--- config.mk ---
export PLATFORM = asap7
export DESIGN_NAME = z16_fetch_unit
export DESIGN_NICKNAME = d
export VERILOG_FILES = /design/src/rtl/z16_fetch_unit.sv
export SDC_FILE = /design/constraint.sdc
export NUM_CORES = 1
export LEC_CHECK = 0
export ABC_AREA = 1
export BUFFER_PORTS_ARGS = -buffer_cell BUFx2_ASAP7_75t_R
export CAP_MARGIN = 20
export CORE_ASPECT_RATIO = 1.4
export CORE_UTILIZATION = 54
export CORNER = TC
export CTS_BUF_LIST = BUFx16f_ASAP7_75t_R
export CTS_CLUSTER_SIZE = 10
export DETAILED_ROUTE_END_ITERATION = 7
export PLACE_DENSITY = 0.88
export SLEW_MARGIN = 20
export SYNTH_ARGS = -nofsm -noshare
export SYNTH_HDL_FRONTEND = slang
export SYNTH_SLANG_ARGS = --single-unit
export TNS_END_PERCENT = 100
--- constraint.sdc ---
# times in ps, capacitances in fF
create_clock -name i_clk -period 260 [get_ports i_clk]
set_input_delay 26 -clock i_clk [delete_from_list [all_inputs] [get_ports i_clk]]
set_output_delay 26 -clock i_clk [all_outputs]
set_load 5 [all_outputs]
--- src/rtl/z16_fetch_unit.sv ---
// z16_fetch_unit: PC register and IF/ID pipeline register for the Z16 core.
// Priority per edge is redirect, then stall, then advance; all outputs to decode are registered.
`default_nettype none

module z16_fetch_unit (
  input  logic        i_clk,
  input  logic        i_rst,
  input  logic        i_stall,
  input  logic        i_br_taken,
  input  logic [15:0] i_br_target,
  output logic [15:0] o_imem_addr,
  input  logic [15:0] i_imem_instr,
  output logic [15:0] o_id_instr,
  output logic [15:0] o_id_pc,
  output logic [15:0] o_id_pc_plus2,
  output logic        o_id_valid,
  output logic [15:0] o_fetch_count
);

  logic [15:0] pc_q,          pc_d;
  logic [15:0] id_instr_q,    id_instr_d;
  logic [15:0] id_pc_q,       id_pc_d;
  logic [15:0] id_pc_plus2_q, id_pc_plus2_d;
  logic        id_valid_q,    id_valid_d;
  logic [15:0] fetch_count_q, fetch_count_d;
  logic [15:0] pc_plus2;

  assign pc_plus2 = pc_q + 16'd2;

  always_comb begin
    pc_d          = pc_q;
    id_instr_d    = id_instr_q;
    id_pc_d       = id_pc_q;
    id_pc_plus2_d = id_pc_plus2_q;
    id_valid_d    = id_valid_q;
    fetch_count_d = fetch_count_q;
    if (i_br_taken) begin
      // Bubble a NOP into decode; the old PC tags stay as they were.
      pc_d       = {i_br_target[15:1], 1'b0};
      id_instr_d = 16'h0000;
      id_valid_d = 1'b0;
    end else if (!i_stall) begin
      pc_d          = pc_plus2;
      id_instr_d    = i_imem_instr;
      id_pc_d       = pc_q;
      id_pc_plus2_d = pc_plus2;
      id_valid_d    = 1'b1;
      fetch_count_d = fetch_count_q + 16'd1;
    end
  end

  always_ff @(posedge i_clk or posedge i_rst) begin
    if (i_rst) begin
      pc_q          <= 16'h0000;
      id_instr_q    <= 16'h0000;
      id_pc_q       <= 16'h0000;
      id_pc_plus2_q <= 16'h0000;
      id_valid_q    <= 1'b0;
      fetch_count_q <= 16'h0000;
    end else begin
      pc_q          <= pc_d;
      id_instr_q    <= id_instr_d;
      id_pc_q       <= id_pc_d;
      id_pc_plus2_q <= id_pc_plus2_d;
      id_valid_q    <= id_valid_d;
      fetch_count_q <= fetch_count_d;
    end
  end

  assign o_imem_addr   = {pc_q[15:1], 1'b0};
  assign o_id_instr    = id_instr_q;
  assign o_id_pc       = id_pc_q;
  assign o_id_pc_plus2 = id_pc_plus2_q;
  assign o_id_valid    = id_valid_q;
  assign o_fetch_count = fetch_count_q;

endmodule

`default_nettype wire
Word level (Yosys, flattened, before mapping)
Cells that the tools add are included.
{ "word_totals": {"output_inout_bits": 81, "ff_bits": 81, "inputBits": 36, "word_cells": 18} }
{ "op_classes": {"n_bitwise": 2, "eq_ne": 1, "n_addsub": 2, "n_reduce_logical": 1, "mux": 6} }
{ "op_table": {"columns": ["op", "count"], "rows": [
  ["$mux W16", 4],
  ["$add A16 B1 Y16 const B", 1],
  ["$add A16 B2 Y16 const B", 1],
  ["$mux W1", 2],
  ["$ne A2 B1 Y1 const B", 1],
  ["$not A1 Y1", 2],
  ["$reduce_and A2 Y1", 1]
]} }

Longest topological paths before layout
Gate-level depths: netlist of run 1.
{ "logic_depth": {"depth_word": 3, "mapped_depth": 7, "depth_no_buf": 6} }

Least setup slack after synthesis of run 1
Ideal clock, no wire load.
{ "synth_timing": {"path_type": "reg-to-reg", "start": "reg pc_q[1]", "end": "reg id_pc_plus2_q[10] (netlist: o_id_pc_plus2[10])", "n_path_buf": 0, "slack_ps": 18.6, "synth_period_minus_slack_ps": 241.4, "setup_ps": 28.2, "required_ps": 231.8, "stages_incl_launch_ff": 7, "t_arrival_ps": 213.2, "path_cell_list": "DFFASRHQNx1 NOR2x2 NAND2x2 NOR2x2 NAND2x2 NAND2x1 OAI21x1"} }
{ "synth_between": {"elab_chain_cells": 1} }
{ "synth_lines": {"columns": ["element", "line", "text"], "rows": [
  ["start, declared", "20", "logic [15:0] pc_q, pc_d;"],
  ["start signal, assigned", "61", "pc_q <= pc_d;"],
  ["$add A16 B2 Y16", "28", "assign pc_plus2 = pc_q + 16'd2;"],
  ["end signal, assigned", "64", "id_pc_plus2_q <= id_pc_plus2_d;"],
  ["end, declared", "23", "logic [15:0] id_pc_plus2_q, id_pc_plus2_d;"]
]} }
No other way between the ends.
A chain may end at the register's enable or synchronous reset.

Final worst setup path of run 1
{ "layout_timing": {"start": "reg fetch_count_q[3] (netlist: o_fetch_count[3])", "end": "reg fetch_count_q[12] (netlist: o_fetch_count[12])"} }
{ "layout_between": {"elab_chain_cells": 1} }
{ "layout_lines": {"columns": ["element", "line", "text"], "rows": [
  ["start, declared", "25", "logic [15:0] fetch_count_q, fetch_count_d;"],
  ["start signal, assigned", "66", "fetch_count_q <= fetch_count_d;"],
  ["$add A16 B1 Y16", "48", "fetch_count_d = fetch_count_q + 16'd1;"]
]} }
No other way between the ends.

==> impl_metrics.toml, run 1 <==
[status]
violations = "hold timing"
outcome = "complete, but fails checks"

[critical_path]
slowest_delay_ps = 67
critPathLaunchType = "register"
critPathMaxFanout = 3
cp_cell_sequence = "NOR2x1 -> NAND2x2 -> NOR2x1 -> NAND2x1 -> NOR2x1 -> XOR2x2"
cp_common_cell = "NOR2x1"
crit_slowest_cell = "DFFASRHQNx1"
reg2reg_depth = 6
critPathArrivalTime_ps = 275
rrSetupSlack_ps = 13
crit_required_ps = 288
r2r-start = "o_fetch_count[3]"
criticalPathCategory = "register to register"
r2r-end = "o_fetch_count[12]"
critPathCaptureType = "register"

[clock_network]
path_clk_slew_ps = 12
cts_tree = "built"
cts.hold.buffers_added = 2
post_cts.repair.setup_buffers = 0
cts-root-buf = "BUFx16f"
cts-buffers-inserted = 9
ctsLongestPathBuffers = 2
cts.sinks = 78
post_cts_resized = 0
h-tree-depth = 3
clk_latency_ps = 47

[global_route]
grt_usage = 0.0986
grt_overflow = 0
grt_pass1_vias = 4105
grt_pass1_wl_mm = 1.94
grt_max_degree = 50

[cells_and_area]
final_cell_area_um2 = 75.8
antenna_cells = 0
nets = 632
nFillCells = 535
drive_gt1_frac = 0.309
area_growth_pct = 30.7

[route]
drtIter0Drc = 82
route.m4.wl_um = 136
wl_per_cell_um = 1.75
vias_per_cell = 6.10
antenna_left = 0
routed_wl_mm = 1.21
wl_m2_um = 360
vias = 4214
wl_m3_um = 640
first_pass_iters = 3
drc = 0

[timing]
rsz0062_at_grt = "no"
finalClockSkew_ps = 3.47
hold_ws_ps = -0.354
hold_violations = 1
finalMaxSlewViolations = 0
max_slew_margin = 0.683
tightest_slew_ps = 101
setup_viol = 0
fin_tns_setup_ps = 0
layout_worst_path_cycle_share = 0.949
period_needed_ps = 247
max_freq_mhz = 4050

[power_and_ir_drop]
net-switching-power_uw = 416
vdd_drop_max_mv = 4.90
p_int_uw = 708
p_leak_nw = 49.4
pwr-share-clk = 0.355
combPwrFrac = 0.311
seqPwrFrac = 0.334
powerDensity_nw_per_um2 = 14800
switching_share = 0.370

[floorplan]
fp-row-count = 45
initial_core_util = 0.549
die_height_um = 14.3
ioPinCount = 117
die_x_um = 10.8
core_area_um2 = 106
die_area_um2 = 153

[placement]
dp_hpwl_um = 931
portBuffers = 112
post_dp_cell_area_um2 = 72.0
gp_congestion = 0.575

[logic_synthesis]
postSynthCellCount = 393
synthDominantCellAreaShare = 0.510
async_reset_ff_frac = 1.00
ys_top_cells_by_count = "85 x INVx1, 78 x DFFASRHQNx1, 49 x NOR2x1"
yosysTopAreaCell = "DFFASRHQNx1"
syn_area_um2 = 58.0
synth_area_per_cell_um2 = 0.148
synth_cell_types = 30
synth-seq-cells = 78
ys_warn_count = 1
yosysMostFrequentCell = "INVx1"
synth_area_leaders = "DFFASRHQNx1 51%, NOR2x1 7.4%, INVx1 6.4%"
yosysSeqAreaShare = 0.510
ys.flop_type = "DFFASRHQNx1"

[flow_run]
maxCapViolCount = 0

[worst_hold_path]
min_to = "pc_q[9]"
whs_path_depth = 3
min_from = "i_br_target[9]"
hold_path_class = "input pin to register"
-- sequential cells by signal, summed over array words and instances, names as in the netlist --
register,cells
o_fetch_count,16
pc_q,15
o_id_pc_plus2,15
o_id_valid,1
o_id_pc,15
o_id_instr,16
-- power groups by stage --
stage,Combinational (mW),Sequential [mW],Clock [mW]
2_1_floorplan,0.259,0.378,0
3_3_place_gp,0.344,0.378,0
3_5_place_dp,0.348,0.380,0
4_1_cts,0.349,0.376,0.401
5_1_grt,0.363,0.378,0.411
6_report,0.349,0.376,0.399
-- cells in the final DEF (no fill, tap or decap), types with 4 or more instances in the layout --
master         n
OAI21x1       26
AO22x2        10
TIEHIx1       78
BUFx3         10
AOI21x1       11
NOR2x1        49
AND2x2         5
AO21x1        37
INVx4          4
AND3x1         4
AOI22x1       12
BUFx2        118
XOR2x2        12
NOR2x2         5
BUFx16f        9
INVx1         85
DFFASRHQNx1   78
AO22x1         6
NAND2x2        4
NAND2x1       16
-- cell families (layout without fill, tap and decap cells) --
group,count (synthesis),after routing,share of synthesized area
flops,78,78,0.510
simple gates,93,93,0.158
xor+xnor,12,12,0.0332
buf+inv,103,232,0.0915
compound gates,105,105,0.206
other cells,2,81,0.00151
-- metal layers --
| layer | global-route usage | share of wire |
|---|---|---|
| M4 | 0.0300 | 0.11 |
| M5 | 0.0470 | 0.059 |
| M7 | 0 | 0 |
| M6 | 0 | 0 |
| M3 | 0.209 | 0.53 |
| M2 | 0.196 | 0.30 |
-- worst max path at each step --
stage / from / end / slack [ps] / cells after the start
5_1_grt: o_fetch_count[3] / o_fetch_count[12] / 6 / 6
3_5_place_dp: pc_q[1] / o_id_pc_plus2[10] / 15 / 6
2_1_floorplan: pc_q[1] / o_id_pc_plus2[10] / 19 / 6
3_3_place_gp: pc_q[1] / o_id_pc_plus2[10] / 20 / 6
4_1_cts: o_fetch_count[3] / o_fetch_count[12] / 13 / 6
6_report: o_fetch_count[3] / o_fetch_count[12] / 13 / 6
-- stage by stage --
step | worst slack, ps | utilization | instances | total power, mW | hold WS [ps]
floorplan | 18.6 | - | 472 | 0.637 | 31.8
global placement | 20.2 | 0.682 | 669 | 0.722 | 50.3
detailed placement | 15.4 | 0.682 | 669 | 0.728 | 50.8
CTS | 13.1 | 0.715 | 687 | 1.13 | 0.0159
global route | 6.15 | 0.718 | 691 | 1.15 | 0.177
finish | 13.3 | 0.718 | 691 | 1.12 | -0.354
-- final cells by class --
class                      count  area (um^2)  share of cell area
timing repair buffer         130         9.83               0.130
sequential                    78         29.6               0.390
inverter                      86         3.82              0.0504
clock buffer                   9         2.89              0.0381
tie                           81         3.54              0.0467
clock inverter                 7        0.496             0.00654
tap                           90         2.62              0.0346
multi-input combinational    210         23.1               0.304
-- critical path, delay by kind of cell, from the launching register on --
family | cells | cell delay, ps
DFF | 1 | 67
and+or+nand+nor | 5 | 124
xor gates and xnor gates | 1 | 36
No activity file was read; power rests on OpenSTA's default activity.
==> inputs of run 2 (changes only) <==
BUFFER_PORTS_ARGS = default   (was -buffer_cell BUFx2_ASAP7_75t_R)
CORE_UTILIZATION = 55   (was 54)
DONT_BUFFER_PORTS = 1   (was default)
PLACE_DENSITY = 0.79   (was 0.88)
==> impl_metrics.toml, run 2 (synthesized netlist as in run 1, its figures left out) <==
[power_and_ir_drop]
vdd_drop_max_mv = 6.56
total_power_mw = 1.07
powerDensity_nw_per_um2 = 15200
p_leak_nw = 43.9

[critical_path]
worst-path-buf-inv = 0
cp.depth = 6
crit_slowest_cell = "DFFASRHQNx1"
critPathMaxFanout = 3
cp_cell_sequence = "NOR2x1 -> NAND2x2 -> NOR2x1 -> NAND2x1 -> NOR2x1 -> XOR2x2"
reg2reg_depth = 6
criticalPathCategory = "register to register"
critPathArrivalTime_ps = 276
critPathCaptureType = "register"
critPathLaunchType = "register"
r2r-start = "o_fetch_count[3]"
cp_common_cell = "NOR2x1"
crit_family = "simple AND/OR/NAND/NOR gates"
slowest_delay_ps = 67
crit_required_ps = 287
crit_start = "o_fetch_count[3]"

[cells_and_area]
multiInputGateArea_um2 = 23.1
nFillCells = 499
mostFrequentLayoutCells = "84 x INVx1, 78 x DFFASRHQNx1, 78 x TIEHIx1"
fin_util = 0.689
seqCellArea_um2 = 29.6
mostFrequentLayoutCell = "INVx1"
nets = 562
antenna_cells = 0
final_cell_area_um2 = 70.7
drive_gt1_frac = 0.219
area_growth_pct = 21.9

[worst_hold_path]
hold_path_class = "input pin to async pin"

[timing]
layout_worst_path_cycle_share = 0.957
rsz0062_at_grt = "no"
max_slew_margin = 0.582
hold_ws_ps = -0.405
finalMaxSlewViolations = 0
max_freq_mhz = 4020
period_needed_ps = 249
finalClockSkew_ps = 3.67
fin_tns_setup_ps = 0
tightest_slew_ps = 134
hold_violations = 2
setup_viol = 0

[global_route]
grt_max_degree = 79
grt_pass1_wl_mm = 1.87
grt_usage = 0.0979
grt_overflow = 0
grt_pass1_vias = 3831

[status]
outcome = "complete, but fails checks"
violations = "hold timing"

[clock_network]
ctsLongestPathBuffers = 2
cts-buffers-inserted = 9
cts-root-buf = "BUFx16f"
post_cts.repair.setup_buffers = 0
path_clk_slew_ps = 10
clk_latency_ps = 47
cts.sinks = 78
h-tree-depth = 3
post_cts_resized = 0
cts_tree = "built"

[floorplan]
die_area_um2 = 151
initial_core_util = 0.565
die_height_um = 14.2
core_area_um2 = 103
die_x_um = 10.7
fp-row-count = 44
ioPinCount = 117

[placement]
dp_hpwl_um = 872
gp_congestion = 0.562
post_dp_cell_area_um2 = 64.4
portBuffers = 0

[route]
vias = 3932
route.m4.wl_um = 130
vias_per_cell = 6.36
antenna_left = 0
drc = 0
wl_per_cell_um = 1.92
wl_m3_um = 627
wl_m2_um = 362
first_pass_iters = 3
drtIter0Drc = 91
routed_wl_mm = 1.19

[flow_run]
maxCapViolCount = 0
run 2: changes by cell type in the layout (fill, tap and decap cells not counted):
cell and delta:
BUFx2 -77, BUFx3 +6, INVx2 +2, INVx4 -2, BUFx6f +1, INVx1 -1
run 2: path summary, 6_finish.rpt:
| check | to | slack [ps] |
|---|---|---|
| worst min-delay path | o_id_instr[15] | -0.4 |
| worst max register to register | o_fetch_count[12] | 11 |
| worst max-delay path | o_fetch_count[12] | 11 |
| max in group asynchronous | o_id_pc_plus2[12] | 225 |
| worst min register to register | o_id_pc_plus2[5] | 59 |
| min in group i_clk | o_id_instr[6] | 3 |
run 2: worst reg2reg max path: stages, from the launching register on:
cell and delay, ps:
DFFASRHQNx1 67, NOR2x1 29, NAND2x2 26, NOR2x1 27, NAND2x1 23, NOR2x1 22, XOR2x2 36
run 2: metal layers:
metal	GRT usage	up-vias	share of wire
M1	-	1411	-
M2	0.189	2171	0.30
M3	0.215	271	0.53
M4	0.0368	79	0.11
M5	0.0347	0	0.057
M6	0	0	0
M7	0	-	0
run 2: layout make-up:
cell class              instances  share of cell area
flip-flops and latches         78               0.418
multi-input cells             210               0.326
repair buffers                 60              0.0691
inverters                      86              0.0540
tie cells                      81              0.0501
clock buffers                   9              0.0408
well taps                      88              0.0363
clock inverters                 6             0.00557
run 2: where the power goes:
part / internal, mW / switching, mW / leakage (nW)
logic: 0.0953 / 0.214 / 25.9
registers: 0.338 / 0.0373 / 13.0
clock network: 0.244 / 0.145 / 4.99
total: 0.677 / 0.397 / 43.9
run 2: what timing repair did:
| item | in CTS | in global routing |
|---|---|---|
| hold buffers | 40 | 1 |
| hold endpoints to repair | 28 | 1 |
| setup endpoints to repair | 0 | 0 |
run 2: through the flow:
| step | cells | setup WS (ps) | hold slack, ps |
|---|---|---|---|
| floorplan | 472 | 18.6 | 31.8 |
| global placement | 562 | 19.6 | 32.2 |
| detailed placement | 562 | 13.3 | 32.8 |
| CTS | 617 | 11.4 | 1.73 |
| global route | 618 | 3.35 | 0.120 |
| finish | 618 | 11.2 | -0.405 |
==> inputs of run 3 (changes only) <==
==> constraint.sdc (replaced) <==
# times in ps, capacitances in fF
create_clock -name i_clk -period 260 [get_ports i_clk]
set_input_delay 52 -clock i_clk [delete_from_list [all_inputs] [get_ports i_clk]]
set_output_delay 52 -clock i_clk [all_outputs]
set_load 5 [all_outputs]
==> impl_metrics.toml, run 3 (synthesized netlist as in run 1, its figures left out) <==
[cells_and_area]
mostFrequentLayoutCells = "86 x INVx1, 78 x DFFASRHQNx1, 78 x TIEHIx1"
nets = 519
antenna_cells = 0
mostFrequentLayoutCell = "INVx1"
drive_gt1_frac = 0.144
final_cells = 574
nFillCells = 563
area_growth_pct = 16.1

[clock_network]
post_cts.repair.setup_buffers = 0
clk_latency_ps = 47
cts.hold.buffers_added = 0
cts-root-buf = "BUFx16f"
h-tree-depth = 3
ctsLongestPathBuffers = 2
path_clk_slew_ps = 11
cts_tree = "built"
cts.sinks = 78
cts-buffers-inserted = 9
post_cts_resized = 0

[power_and_ir_drop]
vdd_drop_max_mv = 5.15
combPwrFrac = 0.278
switching_share = 0.368
powerDensity_nw_per_um2 = 15500
seqPwrFrac = 0.359
net-switching-power_uw = 385
p_int_uw = 661
pwr-share-clk = 0.363
p_leak_nw = 40.4

[global_route]
grt_pass1_vias = 3570
grt_pass1_wl_mm = 1.79
grt_usage = 0.0948
grt_overflow = 0
grt_max_degree = 79

[timing]
setup_viol = 0
rsz0062_at_grt = "no"
period_needed_ps = 246
hold_violations = 0
max_slew_margin = 0.598
hold_ws_ps = 8.39
finalMaxSlewViolations = 0
fin_tns_setup_ps = 0
fin_ws_ps = 14.0
layout_worst_path_cycle_share = 0.946
finalClockSkew_ps = 3.56
max_freq_mhz = 4060
tightest_slew_ps = 129

[floorplan]
core_area_um2 = 103
die_height_um = 14.2
fp-row-count = 44
die_area_um2 = 151
ioPinCount = 117
die_x_um = 10.7
initial_core_util = 0.565

[route]
routed_wl_mm = 1.13
antenna_left = 0
vias_per_cell = 6.34
drc = 0
vias = 3640
first_pass_iters = 4
drtIter0Drc = 86
wl_per_cell_um = 1.97

[worst_hold_path]
min_from = "i_br_target[9]"
hold_path_class = "input pin to register"

[critical_path]
cp_common_cell = "NOR2x1"
criticalPathCategory = "register to register"
cp_cell_sequence = "NOR2x1 -> NAND2x2 -> NOR2x1 -> NAND2x1 -> NOR2x1 -> XOR2x2"
r2r-start = "o_fetch_count[3]"
worst-path-buf-inv = 0
crit_required_ps = 288
critPathLaunchType = "register"
critPathArrivalTime_ps = 274
critPathCaptureType = "register"
critPathMaxFanout = 3
crit_slowest_cell = "DFFASRHQNx1"
crit_start = "o_fetch_count[3]"
crit_family = "simple AND/OR/NAND/NOR gates"
slowest_delay_ps = 67

[placement]
dpl_worst_slack_ps = 12.6
dp_cells = 560
gp_congestion = 0.557
portBuffers = 0
dp_hpwl_um = 853

[status]
outcome = "finished clean"

[flow_run]
maxCapViolCount = 0
## run 3: power groups by stage
stage	Combinational [mW]	Clock [mW]	Sequential [mW]
after floorplan	0.259	0	0.378
final	0.291	0.380	0.375
after global routing	0.304	0.395	0.378
after global placement	0.288	0	0.379
after detailed placement	0.292	0	0.379
after CTS	0.293	0.382	0.375
## run 3: path summary, 6_finish.rpt
| path | to | cells after the start | slack, ps |
|---|---|---|---|
| max | o_fetch_count[12] | 6 | 14 |
| min | pc_q[9] | 2 | 8 |
| max reg2reg | o_fetch_count[12] | 6 | 14 |
| min reg2reg | o_id_pc_plus2[5] | 1 | 59 |
| max in group asynchronous | o_fetch_count[6] | 2 | 200 |
| min in group asynchronous | o_id_pc[3] | 2 | 26 |
## run 3: through the flow
step | util | instance area [um^2] | total power [mW]
2_1_floorplan | - | 61.5 | 0.637
3_3_place_gp | 0.626 | 64.2 | 0.667
3_5_place_dp | 0.626 | 64.2 | 0.671
4_1_cts | 0.656 | 67.4 | 1.05
5_1_grt | 0.656 | 67.4 | 1.08
6_report | 0.656 | 67.4 | 1.05
## run 3: final cells by class
| type | count | area (um^2) | share of cell area |
|---|---|---|---|
| Clock buffer | 9 | 2.89 | 0.0429 |
| Tap cell | 88 | 2.57 | 0.0381 |
| Sequential cell | 78 | 29.6 | 0.439 |
| Tie cell | 81 | 3.54 | 0.0526 |
| Inverter | 86 | 3.82 | 0.0567 |
| Timing Repair Buffer | 17 | 1.66 | 0.0247 |
| Clock inverter | 5 | 0.262 | 0.00390 |
| Multi-Input combinational cell | 210 | 23.1 | 0.342 |
## run 3: per-layer routing
metal	vias up	wire length [um]	GRT usage
M1	1324	-	-
M7	-	0	0
M2	1997	345	0.186
M5	0	84	0.0416
M3	241	561	0.198
M6	0	0	0
M4	78	140	0.0387
